==> config.mk <==
export PLATFORM = asap7
export DESIGN_NAME = wr_full
export DESIGN_NICKNAME = d
export VERILOG_FILES = /design/src/rtl/fifo_pkg.sv /design/src/rtl/ptr_sync.sv /design/src/rtl/wr_full.sv
export SDC_FILE = /design/constraint.sdc
export NUM_CORES = 1
export LEC_CHECK = 0
export ABC_AREA = 0
export CAP_MARGIN = 20
export CORE_MARGIN = 1
export CORE_UTILIZATION = 58
export CORNER = TC
export CTS_BUF_LIST = BUFx2_ASAP7_75t_R
export DETAILED_ROUTE_END_ITERATION = 10
export DONT_BUFFER_PORTS = 1
export MAX_ROUTING_LAYER = M5
export PLACE_DENSITY_LB_ADDON = 0.05
export SLEW_MARGIN = 40
export SYNTH_ARGS = -nofsm -noshare
export SYNTH_HDL_FRONTEND = slang
export SYNTH_SLANG_ARGS = --single-unit
==> constraint.sdc <==
# times in ps, capacitances in fF
create_clock -name wr_clk -period 1320 [get_ports wr_clk]
set_clock_uncertainty 10 [all_clocks]
set_input_delay 330 -clock wr_clk [delete_from_list [all_inputs] [get_ports wr_clk]]
set_output_delay 330 -clock wr_clk [all_outputs]
set_load 3 [all_outputs]
==> src/rtl/fifo_pkg.sv <==
// Shared pointer helpers for the dual-clock FIFO, used by both the write-side and read-side flag blocks.
package fifo_pkg;

  localparam int DEFAULT_PTR_WIDTH = 8;
  localparam int MAX_PTR_BITS      = 32;

  typedef logic [MAX_PTR_BITS-1:0] ptr_word_t;

  // Callers zero-extend into ptr_word_t and cast the result back to their own width.
  // Leading zeros leave both conversions unchanged, so one function serves every pointer width.
  function automatic ptr_word_t bin2gray(input ptr_word_t bin);
    return bin ^ (bin >> 1);
  endfunction

  function automatic ptr_word_t gray2bin(input ptr_word_t gray);
    ptr_word_t bin;
    bin = gray;
    for (int i = MAX_PTR_BITS - 2; i >= 0; i--) begin
      bin[i] = bin[i+1] ^ gray[i];
    end
    return bin;
  endfunction

endpackage

==> src/rtl/ptr_sync.sv <==
// Multi-bit flop-chain synchronizer for Gray-coded pointers crossing clock domains.
module ptr_sync #(
  parameter int WIDTH  = 4,
  parameter int STAGES = 2
) (
  input  logic             clk,
  input  logic             rst,
  input  logic [WIDTH-1:0] d_i,
  output logic [WIDTH-1:0] q_o
);

  logic [WIDTH-1:0] sync_q [STAGES];

  // NOTE: non-blocking assignments let every stage capture its predecessor's pre-edge value.
  always_ff @(posedge clk or posedge rst) begin
    if (rst) begin
      for (int i = 0; i < STAGES; i++) sync_q[i] <= '0;
    end else begin
      sync_q[0] <= d_i;
      for (int i = 1; i < STAGES; i++) sync_q[i] <= sync_q[i-1];
    end
  end

  assign q_o = sync_q[STAGES-1];

endmodule

==> src/rtl/wr_full.sv <==
// Write-side pointer and flag controller of the dual-clock FIFO: write pointer, Gray copy,
// synchronized read pointer, full / almost_full / level and sticky overflow.
module wr_full
  import fifo_pkg::*;
#(
  parameter int PTR_WIDTH       = DEFAULT_PTR_WIDTH,
  parameter int ALMOST_FULL_GAP = 3,
  parameter int SYNC_STAGES     = 2
) (
  input  logic                 wr_clk,
  input  logic                 wr_rst,
  input  logic                 wr_en,
  input  logic                 overflow_clr,
  input  logic [PTR_WIDTH:0]   r_ptr_gray,
  output logic [PTR_WIDTH-1:0] wr_addr,
  output logic                 mem_we,
  output logic [PTR_WIDTH:0]   wr_ptr_gray,
  output logic                 full,
  output logic                 almost_full,
  output logic [PTR_WIDTH:0]   wr_level,
  output logic                 overflow
);

  localparam int PW1   = PTR_WIDTH + 1;
  localparam int DEPTH = 2 ** PTR_WIDTH;

  typedef logic [PTR_WIDTH:0] ptr_t;

  localparam ptr_t AF_LEVEL = ptr_t'(DEPTH - ALMOST_FULL_GAP);

  ptr_t wr_ptr_q, wr_ptr_d;
  ptr_t wr_gray_q, wr_gray_d;
  ptr_t r2w_gray, r2w_bin;
  logic overflow_q, overflow_d;

  ptr_sync #(
    .WIDTH  (PW1),
    .STAGES (SYNC_STAGES)
  ) u_r2w_sync (
    .clk (wr_clk),
    .rst (wr_rst),
    .d_i (r_ptr_gray),
    .q_o (r2w_gray)
  );

  assign r2w_bin = ptr_t'(gray2bin(ptr_word_t'(r2w_gray)));

  // Full when the write pointer is exactly one lap ahead: in Gray code that means the top two bits differ.
  assign full        = (wr_gray_q == {~r2w_gray[PTR_WIDTH -: 2], r2w_gray[PTR_WIDTH-2:0]});
  assign wr_level    = wr_ptr_q - r2w_bin;
  assign almost_full = (wr_level >= AF_LEVEL);
  assign mem_we      = wr_en && !full;
  assign wr_addr     = wr_ptr_q[PTR_WIDTH-1:0];
  assign wr_ptr_gray = wr_gray_q;
  assign overflow    = overflow_q;

  // NOTE: every output of this block gets a default first, so no path can infer a latch.
  always_comb begin
    wr_ptr_d   = wr_ptr_q;
    overflow_d = overflow_q;
    if (mem_we) begin
      wr_ptr_d = wr_ptr_q + ptr_t'(1);
    end
    if (wr_en && full) begin
      overflow_d = 1'b1;
    end else if (overflow_clr) begin
      overflow_d = 1'b0;
    end
    wr_gray_d = ptr_t'(bin2gray(ptr_word_t'(wr_ptr_d)));
  end

  always_ff @(posedge wr_clk or posedge wr_rst) begin
    if (wr_rst) begin
      wr_ptr_q   <= '0;
      wr_gray_q  <= '0;
      overflow_q <= 1'b0;
    end else begin
      wr_ptr_q   <= wr_ptr_d;
      wr_gray_q  <= wr_gray_d;
      overflow_q <= overflow_d;
    end
  end

endmodule

==> metrics.log, run 1 <==
[metrics] post-synthesis cell area: roughly 32 um^2
[metrics] post-DR vias/cell: ~6
[metrics] Total Routed Length: about 460 um
[metrics] Inserted Clock Buffers: 5
[metrics] RSZ-0062 raised after global routing: false
[metrics] startpoint of the most critical setup path: u_r2w_sync.q_o[7]
[metrics] Max-Cap Viols: 0
[metrics] Die W: around 9.4 um
[metrics] maximum fanout along the worst path: 7
[metrics] worst reg2reg path startpoint: u_r2w_sync.q_o[5]
[metrics] final worst setup slack: around 340 ps
[metrics] HPWL after DPL: roughly 380 um
[metrics] placed standard-cell area: approximately 34 um^2
[metrics] starting density of the core: ~59%
[metrics] DIE HEIGHT: around 9.4 um
[metrics] final-report hold violation count: 0
[metrics] hold crit path type: flop to flop
[metrics] design area: about 35 um^2
[metrics] number of rows in the core area: 27
[metrics] vias after detailed routing: ~1,700
[metrics] count of mapped cells out of synthesis: 204
[metrics] number of H-tree branching levels: 2
[metrics] highest attainable clock frequency: 1020 MHz
[metrics] count of state elements after synthesis: 36
[metrics] Worst setup SP type: flop
[metrics] DP Worst Slack: roughly 400 ps
[metrics] number of distinct library cells after synthesis: 34
[metrics] leakage power: approximately 20 nW
[metrics] total of fill cells in the finished design: about 290
[metrics] endpoint type of the worst setup path: primary output
[metrics] vias in the first global route: between 1,500 and 2,000
[metrics] Post-DRT Antenna Nets: 0
[metrics] power density over the cells: 5440 nW/um^2
[metrics] critical path class: flop to primary output
[metrics] global-route wire length before repair: 759 um
[metrics] Area Overhead vs Synth: 9.51%
[metrics] Required @ worst endpoint: 980 ps
[metrics] actual slew at the worst max-slew pin: 104 ps
[metrics] post-CTS setup repair buffer count: 0
[metrics] count of synthesis-stage warnings from yosys: 1
[metrics] clock period minus worst slack: roughly 1000 ps
[metrics] worst vdd rail ir drop: about 1.0 mV
[metrics] Port-buffer cells: 0
[metrics] later-pin clock latency in the skew report: 52 ps
[metrics] kind of cell with the highest combined delay on the critical path: XOR/XNOR gates
[metrics] Slowest-stage cell, CP: DFFASRHQNx1
[metrics] largest net degree at the start of global routing: 37
[metrics] total power: roughly 0.19 mW
[metrics] Ant. Diodes: 0
[metrics] share of synthesized area occupied by flip-flops and latches: 43.2%
[metrics] number of optimization iterations in the first detailed-route pass: 2
[metrics] post-CTS clock slew at the launch and capture registers of the worst setup and hold paths: roughly 32 ps
[metrics] max-slew violation total from the final report: 0
[metrics] cell repeated most along the worst path: XNOR2x2
[metrics] Max Root-Sink Buffers: 2
[metrics] floorplan core area: ~54 um^2
[metrics] Max stage delay on crit path: between 70 and 80 ps
[metrics] Resized cells post-CTS: 0
[metrics] DRC errors left: 0
[metrics] leftover overflow at the end of global routing: 0
[metrics] layout cell share with drive strength beyond 1: roughly 34%
[metrics] gpl congestion: between 0.5 and 0.6
[metrics] outcome: completed
[metrics] Clock Sinks: 36
[metrics] hold slack final: between 30 and 40 ps
[metrics] Relative slew margins: between 60% and 70%
[metrics] final setup TNS: 0 ps
[metrics] final layout net count: between 200 and 300
[metrics] Avg Cell Area, Syn: 0.155 um^2
[metrics] final setup vio count: 0
[metrics] CTS tree: done
[metrics] fraction of the cycle the final worst path needs: 74.3%
[metrics] post-route insts no fill: 293
[metrics] clock root cell: BUFx2
[metrics] CP cell instances: XOR2x2, XNOR2x2, XNOR2x1, XNOR2x2, XNOR2x2, AND2x2, FAx1, NOR2x1, OA222x2, AO32x1, AND3x2, AO222x2, XOR2x2, AO21x2
[metrics] Final Core Density: about 65%
[metrics] average wire per cell in the routed design: around 1.6 um
[metrics] total global routing track utilization: about 9%
[metrics] Initial DRC Count: 70
[metrics] I/O pin count: between 40 and 50
[metrics] total die area: approximately 90 um^2
[metrics] post-cts hold buffer count: 0
[metrics] buffers plus inverters on the worst setup path: 0
[metrics] HP Start: u_r2w_sync.sync_q[14]
[metrics] Data arrival, critical path: about 640 ps
[metrics] number of placed instances with taps included: about 290
## layer usage
metal  vias up  routed length [um]  track usage [%]
M3          78                 230             14.4
M6           0                   0                -
M4          31                  35             2.77
M1         661                   -                -
M2         974                 165             13.3
M7           -                   0                -
M5           0                  26             3.14
## Yosys cell counts, drive strengths merged
cell	n	area [um^2]
OAI21	5	0.583
AO31	1	0.233
XOR2	5	0.802
FA	1	0.204
NOR3	1	0.292
INV	35	1.53
AND2	11	0.962
OR3	6	0.525
OR4	1	0.102
BUF	8	0.671
OA211	1	0.117
AO21	7	0.627
OA21	4	0.408
AO222	1	0.175
DFFASRHQN	36	13.6
XNOR2	40	6.49
TIEHI	1	0.0437
AND4	5	0.510
AOI211	1	0.175
NOR2	7	0.612
OA222	1	0.175
AND3	4	0.365
OR2	10	0.933
AO22	1	0.131
AO221	4	0.583
MAJ	1	0.131
NAND2	5	0.437
AO32	1	0.117
## cell usage in the layout, fill, tap and decap left out, types with 4 or more instances in the layout
master | synthesis | routed
DFFASRHQNx1 | 36 | 36
TIEHIx1 | 1 | 36
INVx1 | 35 | 35
XNOR2x2 | 35 | 35
AND2x2 | 11 | 11
OR2x2 | 8 | 8
NOR2x1 | 7 | 7
AO21x1 | 6 | 6
OR3x1 | 6 | 6
XOR2x2 | 5 | 5
AND4x1 | 5 | 5
XNOR2x1 | 5 | 5
NAND2x1 | 5 | 5
OAI21x1 | 5 | 5
BUFx2 | 6 | 5
OA21x2 | 4 | 4
AO221x1 | 4 | 4
## registers in the layout (all words and copies together), names as in the netlist
| register | count |
|---|---|
| wr_ptr_q | 8 |
| wr_ptr_gray | 9 |
| overflow | 1 |
| u_r2w_sync.sync_q | 9 |
| u_r2w_sync.q_o | 9 |
## logic make-up (layout without fill, tap and decap cells)
family	Yosys count	count (layout)	share of synthesized area (%)
AO/OA/AOI/OAI	27	27	10.5
XOR/XNOR	45	45	23.1
adder cells (fa/ha/maj)	2	2	1.06
buffers and inverters	43	43	6.97
flip-flops	36	36	43.2
other	1	36	0.139
AND/OR/NAND/NOR	50	50	15.0
## power by group
group / switching [mW] / internal [mW] / total (mW)
Sequential: 0.0138 / 0.0413 / 0.0551
Combinational: 0.0599 / 0.0591 / 0.119
Clock: 0.00985 / 0.00427 / 0.0141
Total: 0.0835 / 0.105 / 0.188
## cell type report
cell class / instances / area, um^2 / area share (%)
multi-input cells: 124 / 15.7 / 45.4
flip-flops and latches: 36 / 13.6 / 39.5
well taps: 54 / 1.57 / 4.55
tie cells: 36 / 1.57 / 4.55
inverters: 35 / 1.53 / 4.43
clock buffers: 5 / 0.365 / 1.05
clock inverters: 2 / 0.117 / 0.337
repair buffers: 1 / 0.0875 / 0.253
## final timing paths
path | endpoint | slack [ps] | cells past startpoint
worst max register to register | wr_ptr_gray[8] | 884 | 9
max in group asynchronous | wr_ptr_gray[7] | 986 | 2
worst min-delay path | u_r2w_sync.q_o[5] | 30 | 1
worst min register to register | u_r2w_sync.q_o[5] | 30 | 1
worst max-delay path | almost_full | 339 | 14
min in group asynchronous | u_r2w_sync.q_o[5] | 281 | 2
No activity file was read; power rests on OpenSTA's default activity.
==> run 2: changes to the inputs <==
==> constraint.sdc (replaced) <==
# times in ps, capacitances in fF
create_clock -name wr_clk -period 840 [get_ports wr_clk]
set_clock_uncertainty 10 [all_clocks]
set_input_delay 210 -clock wr_clk [delete_from_list [all_inputs] [get_ports wr_clk]]
set_output_delay 210 -clock wr_clk [all_outputs]
set_load 3 [all_outputs]
==> run 2 against run 1 <==
Critical path depth is 1 higher; final cell count rose by 5.1%; combinational power increased by 63%; first-iteration DRC count is 2.9% higher; register-to-register slack got worse by 480 ps; clock-buffer cell count is the same; design area up 3.8%; core utilization is 2.5 points higher; highest routed layer unchanged.
==> metrics.log, run 2 (synthesis gave the netlist of run 1 again) <==
[metrics] outcome: completed
[metrics] Inserted Clock Buffers: 5 (unchanged)
[metrics] later-pin clock latency in the skew report: 51 ps (about the same)
[metrics] Max-Cap Viols: 0 (unchanged)
[metrics] vias in the first global route: 1,694 (+2.7%)
[metrics] post-cts hold buffer count: 0 (unchanged)
[metrics] setup slack on the worst flop-to-flop path: 403 ps (-480 ps)
[metrics] Clock Sinks: 36 (unchanged)
[metrics] final setup vio count: 0 (unchanged)
[metrics] Relative slew margins: 68.0% (+0.51 points)
[metrics] number of H-tree branching levels: 2 (unchanged)
[metrics] end point of the critical path: almost_full
[metrics] hold slack final: 31.6 ps (+1.44 ps)
[metrics] Resized cells post-CTS: 0 (unchanged)
[metrics] total die area: 87.9 um^2 (unchanged)
[metrics] total of fill cells in the finished design: 280 (-2.4%)
[metrics] Post-DRT Antenna Nets: 0 (unchanged)
[metrics] startpoint of the most critical setup path: u_r2w_sync.q_o[7]
[metrics] clock period minus worst slack: 824 ps
[metrics] post-CTS clock slew at the launch and capture registers of the worst setup and hold paths: 31 ps (about the same)
[metrics] final layout net count: 268 (+5.9%)
[metrics] placed standard-cell area: 34.2 um^2 (+0.26%)
[metrics] final setup TNS: 0 ps (unchanged)
[metrics] leakage power: 21.1 nW (+7.9%)
[metrics] largest net degree at the start of global routing: 37 (unchanged)
[metrics] fraction of the cycle the final worst path needs: a little over nine tenths
[metrics] highest attainable clock frequency: approximately 1200 MHz
[metrics] total global routing track utilization: 9.11% (+0.13 points)
[metrics] number of rows in the core area: 27 (unchanged)
[metrics] gpl congestion: 0.559 (-0.99%)
[metrics] power density over the cells: 8420 nW/um^2 (+55%)
[metrics] floorplan core area: 53.5 um^2 (unchanged)
[metrics] post-DR vias/cell: 5.75 (-3.3%)
[metrics] Area Overhead vs Synth: 13.7%
[metrics] R2R cell count: 10 (+1)
[metrics] clock root cell: BUFx2
[metrics] worst vdd rail ir drop: 1.51 mV (+46%)
[metrics] DIE HEIGHT: 9.38 um (unchanged)
[metrics] endpoint type of the worst setup path: primary output
[metrics] actual slew at the worst max-slew pin: 102 ps (-1.62 ps)
[metrics] leftover overflow at the end of global routing: 0 (unchanged)
[metrics] Total Routed Length: 479 um (+4.8%)
[metrics] max-slew violation total from the final report: 0 (unchanged)
[metrics] DRC errors left: 0 (unchanged)
[metrics] Final Core Density: 67.0% (+2.5 points)
[metrics] final-report hold violation count: 0 (unchanged)
[metrics] Port-buffer cells: 0 (unchanged)
[metrics] hold crit path type: flop to flop
[metrics] Initial DRC Count: 72 (+2.9%)
[metrics] HP Start: u_r2w_sync.sync_q[17]
[metrics] average wire per cell in the routed design: 1.56 um (-0.29%)
[metrics] post-route insts no fill: 308 (+5.1%)
[metrics] CTS tree: done
[metrics] HPWL after DPL: 394 um (+4.0%)
[metrics] destination of the worst register-to-register timing path: wr_ptr_gray[8]
[metrics] starting density of the core: 59.0% (unchanged)
[metrics] number of optimization iterations in the first detailed-route pass: 4 (+2)
[metrics] worst reg2reg path startpoint: u_r2w_sync.q_o[5]
[metrics] critical path class: flop to primary output
[metrics] most frequent cells in the layout: DFFASRHQNx1, TIEHIx1, INVx1, XNOR2x2, BUFx3
[metrics] maximum fanout along the worst path: 6 (-1)
[metrics] layout cell share with drive strength beyond 1: 37.8% (+3.9 points)
[metrics] Data arrival, critical path: 604 ps (-38 ps)
[metrics] Worst setup SP type: flop
[metrics] design area: 35.9 um^2 (+3.8%)
[metrics] global-route wire length before repair: 775 um (+2.1%)
[metrics] I/O pin count: 43 (unchanged)
[metrics] vias after detailed routing: 1,772 (+1.6%)
[metrics] Die W: 9.38 um (unchanged)
[metrics] Max Root-Sink Buffers: 2 (unchanged)
[metrics] number of placed instances with taps included: 287 (+0.35%)
[metrics] Required @ worst endpoint: 620 ps (-360 ps)
[metrics] Ant. Diodes: 0 (unchanged)
-- run 2: changes by cell type in the layout (fill, tap and decap cells not counted), sizes merged --
cell  before  now
BUF        6   21
-- run 2: layout make-up --
type,count,area [um^2],share of cell area (%)
Multi-Input combinational cell,124,15.7,43.7
Timing Repair Buffer,16,1.40,3.90
Clock buffer,5,0.365,1.02
Sequential cell,36,13.6,38.0
Tie cell,36,1.57,4.39
Clock inverter,2,0.117,0.325
Inverter,35,1.53,4.26
Tap cell,54,1.57,4.39
-- run 2: through the flow --
| step | setup slack [ps] | total power, mW |
|---|---|---|
| 2_1_floorplan | 67.6 | 0.265 |
| 3_3_place_gp | 49.9 | 0.275 |
| 3_5_place_dp | 41.3 | 0.277 |
| 4_1_cts | 2.14 | 0.300 |
| 5_1_grt | -1.86 | 0.314 |
| 6_report | 16.3 | 0.302 |
-- run 2: worst max-delay path, stage by stage, from the launching register on --
cell and delay (ps):
DFFASRHQNx1 68, XOR2x2 42, XNOR2x2 46, XNOR2x1 33, XNOR2x2 35, XNOR2x2 35, AND2x2 22, FAx1 23
BUFx3 31, NOR2x1 11, OA222x2 37, AO32x1 37, AND3x2 23, AO222x2 41, XOR2x2 34, AO21x2 33
-- run 2: timing repair --
| item | 4_1_cts | 5_1_grt |
|---|---|---|
| setup buffers | 5 | 9 |
| setup endpoints to repair | 1 | 1 |
| pin swaps | 3 | 5 |
-- run 2: where the power goes --
part           total (mW)  internal, mW  switching [mW]
Combinational       0.194        0.0980          0.0963
Clock              0.0218       0.00671          0.0150
Sequential         0.0863        0.0649          0.0214
-- run 2: metal layers --
layer  vias up  routed length [um]  track usage, %
M7           -                   0               -
M6           0                   0               -
M5           0                  21            2.50
M4          30                  38            2.53
M3          90                 254            15.2
M2         960                 164            13.7
M1         692                   -               -
-- run 2: how the worst min path moves through the flow --
stage               slack, ps  depth (start not counted)           endpoint
finish                     32                          1  u_r2w_sync.q_o[8]
global route               34                          1  u_r2w_sync.q_o[3]
CTS                        33                          1  u_r2w_sync.q_o[8]
detailed placement         37                          1  u_r2w_sync.q_o[2]
global placement           37                          1  u_r2w_sync.q_o[2]
floorplan                  37                          1  u_r2w_sync.q_o[0]
==> run 3: changes to the inputs <==
--- a/config.mk
+++ b/config.mk
@@ -13,7 +13,7 @@
 export CTS_BUF_LIST = BUFx2_ASAP7_75t_R
 export DETAILED_ROUTE_END_ITERATION = 10
 export DONT_BUFFER_PORTS = 1
-export MAX_ROUTING_LAYER = M5
+export GPL_TIMING_DRIVEN = 0
 export PLACE_DENSITY_LB_ADDON = 0.05
 export SLEW_MARGIN = 40
 export SYNTH_ARGS = -nofsm -noshare
==> run 3 against run 2 <==
Sequential power fell by 13%; combinational power increased by 8%; critical path depth did not move; first-iteration DRC count fell by 60%; die area did not move; power up 1.7%; non-clock buffer count increased by 9; via count grew 1.6%; register-to-register slack lost 7 ps; core utilization grew 1.6 points; flip-flop and latch count is the same; wire length fell by 5.6%.
==> metrics.log, run 3 (synthesis gave the netlist of run 1 again) <==
[metrics] total global routing track utilization: 6.55% (-2.6 points)
[metrics] total die area: 87.9 um^2 (unchanged)
[metrics] Data arrival, critical path: 603 ps (about the same)
[metrics] Max Root-Sink Buffers: 2 (unchanged)
[metrics] HP Start: u_r2w_sync.sync_q[16]
[metrics] critical path class: flop to primary output
[metrics] clock period minus worst slack: 823 ps (-1.08 ps)
[metrics] endpoint type of the worst setup path: primary output
[metrics] Relative slew margins: 54.3% (-14 points)
[metrics] post-DR vias/cell: 5.66 (-1.6%)
[metrics] DP Worst Slack: 39.9 ps (-1.43 ps)
[metrics] Inserted Clock Buffers: 5 (unchanged)
[metrics] hold crit path type: flop to flop
[metrics] Final Core Density: 68.6% (+1.6 points)
[metrics] number of optimization iterations in the first detailed-route pass: 3 (-1)
[metrics] maximum fanout along the worst path: 5 (-1)
[metrics] final setup vio count: 0 (unchanged)
[metrics] worst reg2reg path startpoint: u_r2w_sync.q_o[4]
[metrics] Post-DRT Antenna Nets: 0 (unchanged)
[metrics] fraction of the cycle the final worst path needs: 97.9% (-0.13 points)
[metrics] worst vdd rail ir drop: 1.75 mV (+16%)
[metrics] vias in the first global route: 1,667 (-1.6%)
[metrics] Required @ worst endpoint: 620 ps (about the same)
[metrics] gpl congestion: 0.534 (-4.5%)
[metrics] most frequent cells in the layout: DFFASRHQNx1, TIEHIx1, XNOR2x2, INVx1, BUFx3
[metrics] final layout net count: 277 (+3.4%)
[metrics] Die W: 9.38 um (unchanged)
[metrics] average wire per cell in the routed design: 1.42 um (-8.6%)
[metrics] post-cts hold buffer count: 0 (unchanged)
[metrics] CTS tree: done
[metrics] DIE HEIGHT: 9.38 um (unchanged)
[metrics] floorplan core area: 53.5 um^2 (unchanged)
[metrics] startpoint of the most critical setup path: u_r2w_sync.q_o[4]
[metrics] Ant. Diodes: 0 (unchanged)
[metrics] total power: 0.307 mW (+1.7%)
[metrics] layout cell share with drive strength beyond 1: 40.5% (+2.7 points)
[metrics] max-slew violation total from the final report: 0 (unchanged)
[metrics] starting density of the core: 59.0% (unchanged)
[metrics] global-route wire length before repair: 729 um (-5.9%)
[metrics] number of H-tree branching levels: 2 (unchanged)
[metrics] power density over the cells: 8370 nW/um^2 (-0.68%)
[metrics] leakage power: 22.1 nW (+4.8%)
[metrics] post-CTS clock slew at the launch and capture registers of the worst setup and hold paths: 34 ps (+3 ps)
[metrics] Initial DRC Count: 29 (-60%)
[metrics] number of rows in the core area: 27 (unchanged)
[metrics] I/O pin count: 43 (unchanged)
[metrics] HPWL after DPL: 378 um (-4.0%)
[metrics] Area Overhead vs Synth: 16.3%
[metrics] actual slew at the worst max-slew pin: 146 ps (+43.7 ps)
[metrics] clock root cell: BUFx2
[metrics] highest attainable clock frequency: 1220 MHz (+0.13%)
[metrics] Port-buffer cells: 0 (unchanged)
[metrics] final worst setup slack: 17.3 ps (+1.08 ps)
[metrics] outcome: completed
[metrics] leftover overflow at the end of global routing: 0 (unchanged)
[metrics] Worst setup SP type: flop
[metrics] hold slack final: 30.6 ps (-1.02 ps)
[metrics] placed standard-cell area: 34.7 um^2 (+1.5%)
[metrics] vias after detailed routing: 1,801 (+1.6%)
[metrics] DRC errors left: 0 (unchanged)
[metrics] Clock Sinks: 36 (unchanged)
[metrics] design area: 36.7 um^2 (+2.4%)
[metrics] Max-Cap Viols: 0 (unchanged)
[metrics] largest net degree at the start of global routing: 37 (unchanged)
[metrics] later-pin clock latency in the skew report: 52 ps (about the same)
[metrics] Total Routed Length: 452 um (-5.6%)
[metrics] final-report hold violation count: 0 (unchanged)
run 3: cell count changes in the layout (fill, tap and decap cells not counted):
cell and change:
BUFx2 +6, INVx3 +1, BUFx3 +2, INVx1 -1
INVx2 +1, BUFx6f +1
run 3: routing by layer:
metal  vias to the layer above  routed length [um]  track usage [%]
M3                          85                 226             13.2
M4                          28                  41             2.86
M6                           0                   0                0
M2                         976                 163             13.5
M1                         712                   -                -
M7                           -                   0                0
M5                           0                  21             2.45
run 3: repair_timing:
item,4_1_cts,5_1_grt
setup endpoints to repair,1,1
pin swaps,3,7
setup buffers,6,11
resized for setup,0,0
run 3: cell type report:
cell class              instances  area (um^2)
repair buffers                 17         1.49
tie cells                      36         1.57
well taps                      54         1.57
inverters                      35         1.55
plain buffers                   8        0.671
multi-input cells             124         15.7
clock inverters                 3        0.190
flip-flops and latches         36         13.6
fillers                       311         16.8
clock buffers                   5        0.365
run 3: final timing paths:
check	end	depth (start not counted)	slack (ps)
hold / removal	u_r2w_sync.q_o[7]	1	31
setup reg to reg	wr_ptr_gray[8]	11	397
setup / recovery	almost_full	15	17
min in group asynchronous	u_r2w_sync.q_o[4]	1	159
max in group asynchronous	wr_ptr_q[5]	1	630
hold reg to reg	u_r2w_sync.q_o[7]	1	31
run 3: worst max-delay path: stages, from the launching register on:
cell	delay [ps]
DFFASRHQNx1	83
XNOR2x2	41
XNOR2x2	38
XNOR2x1	27
XNOR2x2	36
XNOR2x2	35
AND2x2	21
FAx1	22
BUFx3	30
OAI21x1	10
OA222x2	37
AO32x1	36
AND3x2	23
AO222x2	41
XOR2x2	34
AO21x2	33
run 3: per-stage QoR:
step           TNS [ps]  instances
2_1_floorplan         0        239
3_3_place_gp          0        293
3_5_place_dp          0        293
4_1_cts               0        307
5_1_grt           -1.06        318
6_report              0        318
run 3: power breakdown:
group | internal, mW | total, mW | leakage [nW] | switching [mW]
Sequential | 0.0648 | 0.0753 | 6.47 | 0.0106
Combinational | 0.102 | 0.209 | 15.1 | 0.106
Clock | 0.00718 | 0.0234 | 0.520 | 0.0162
Total | 0.174 | 0.307 | 22.1 | 0.133
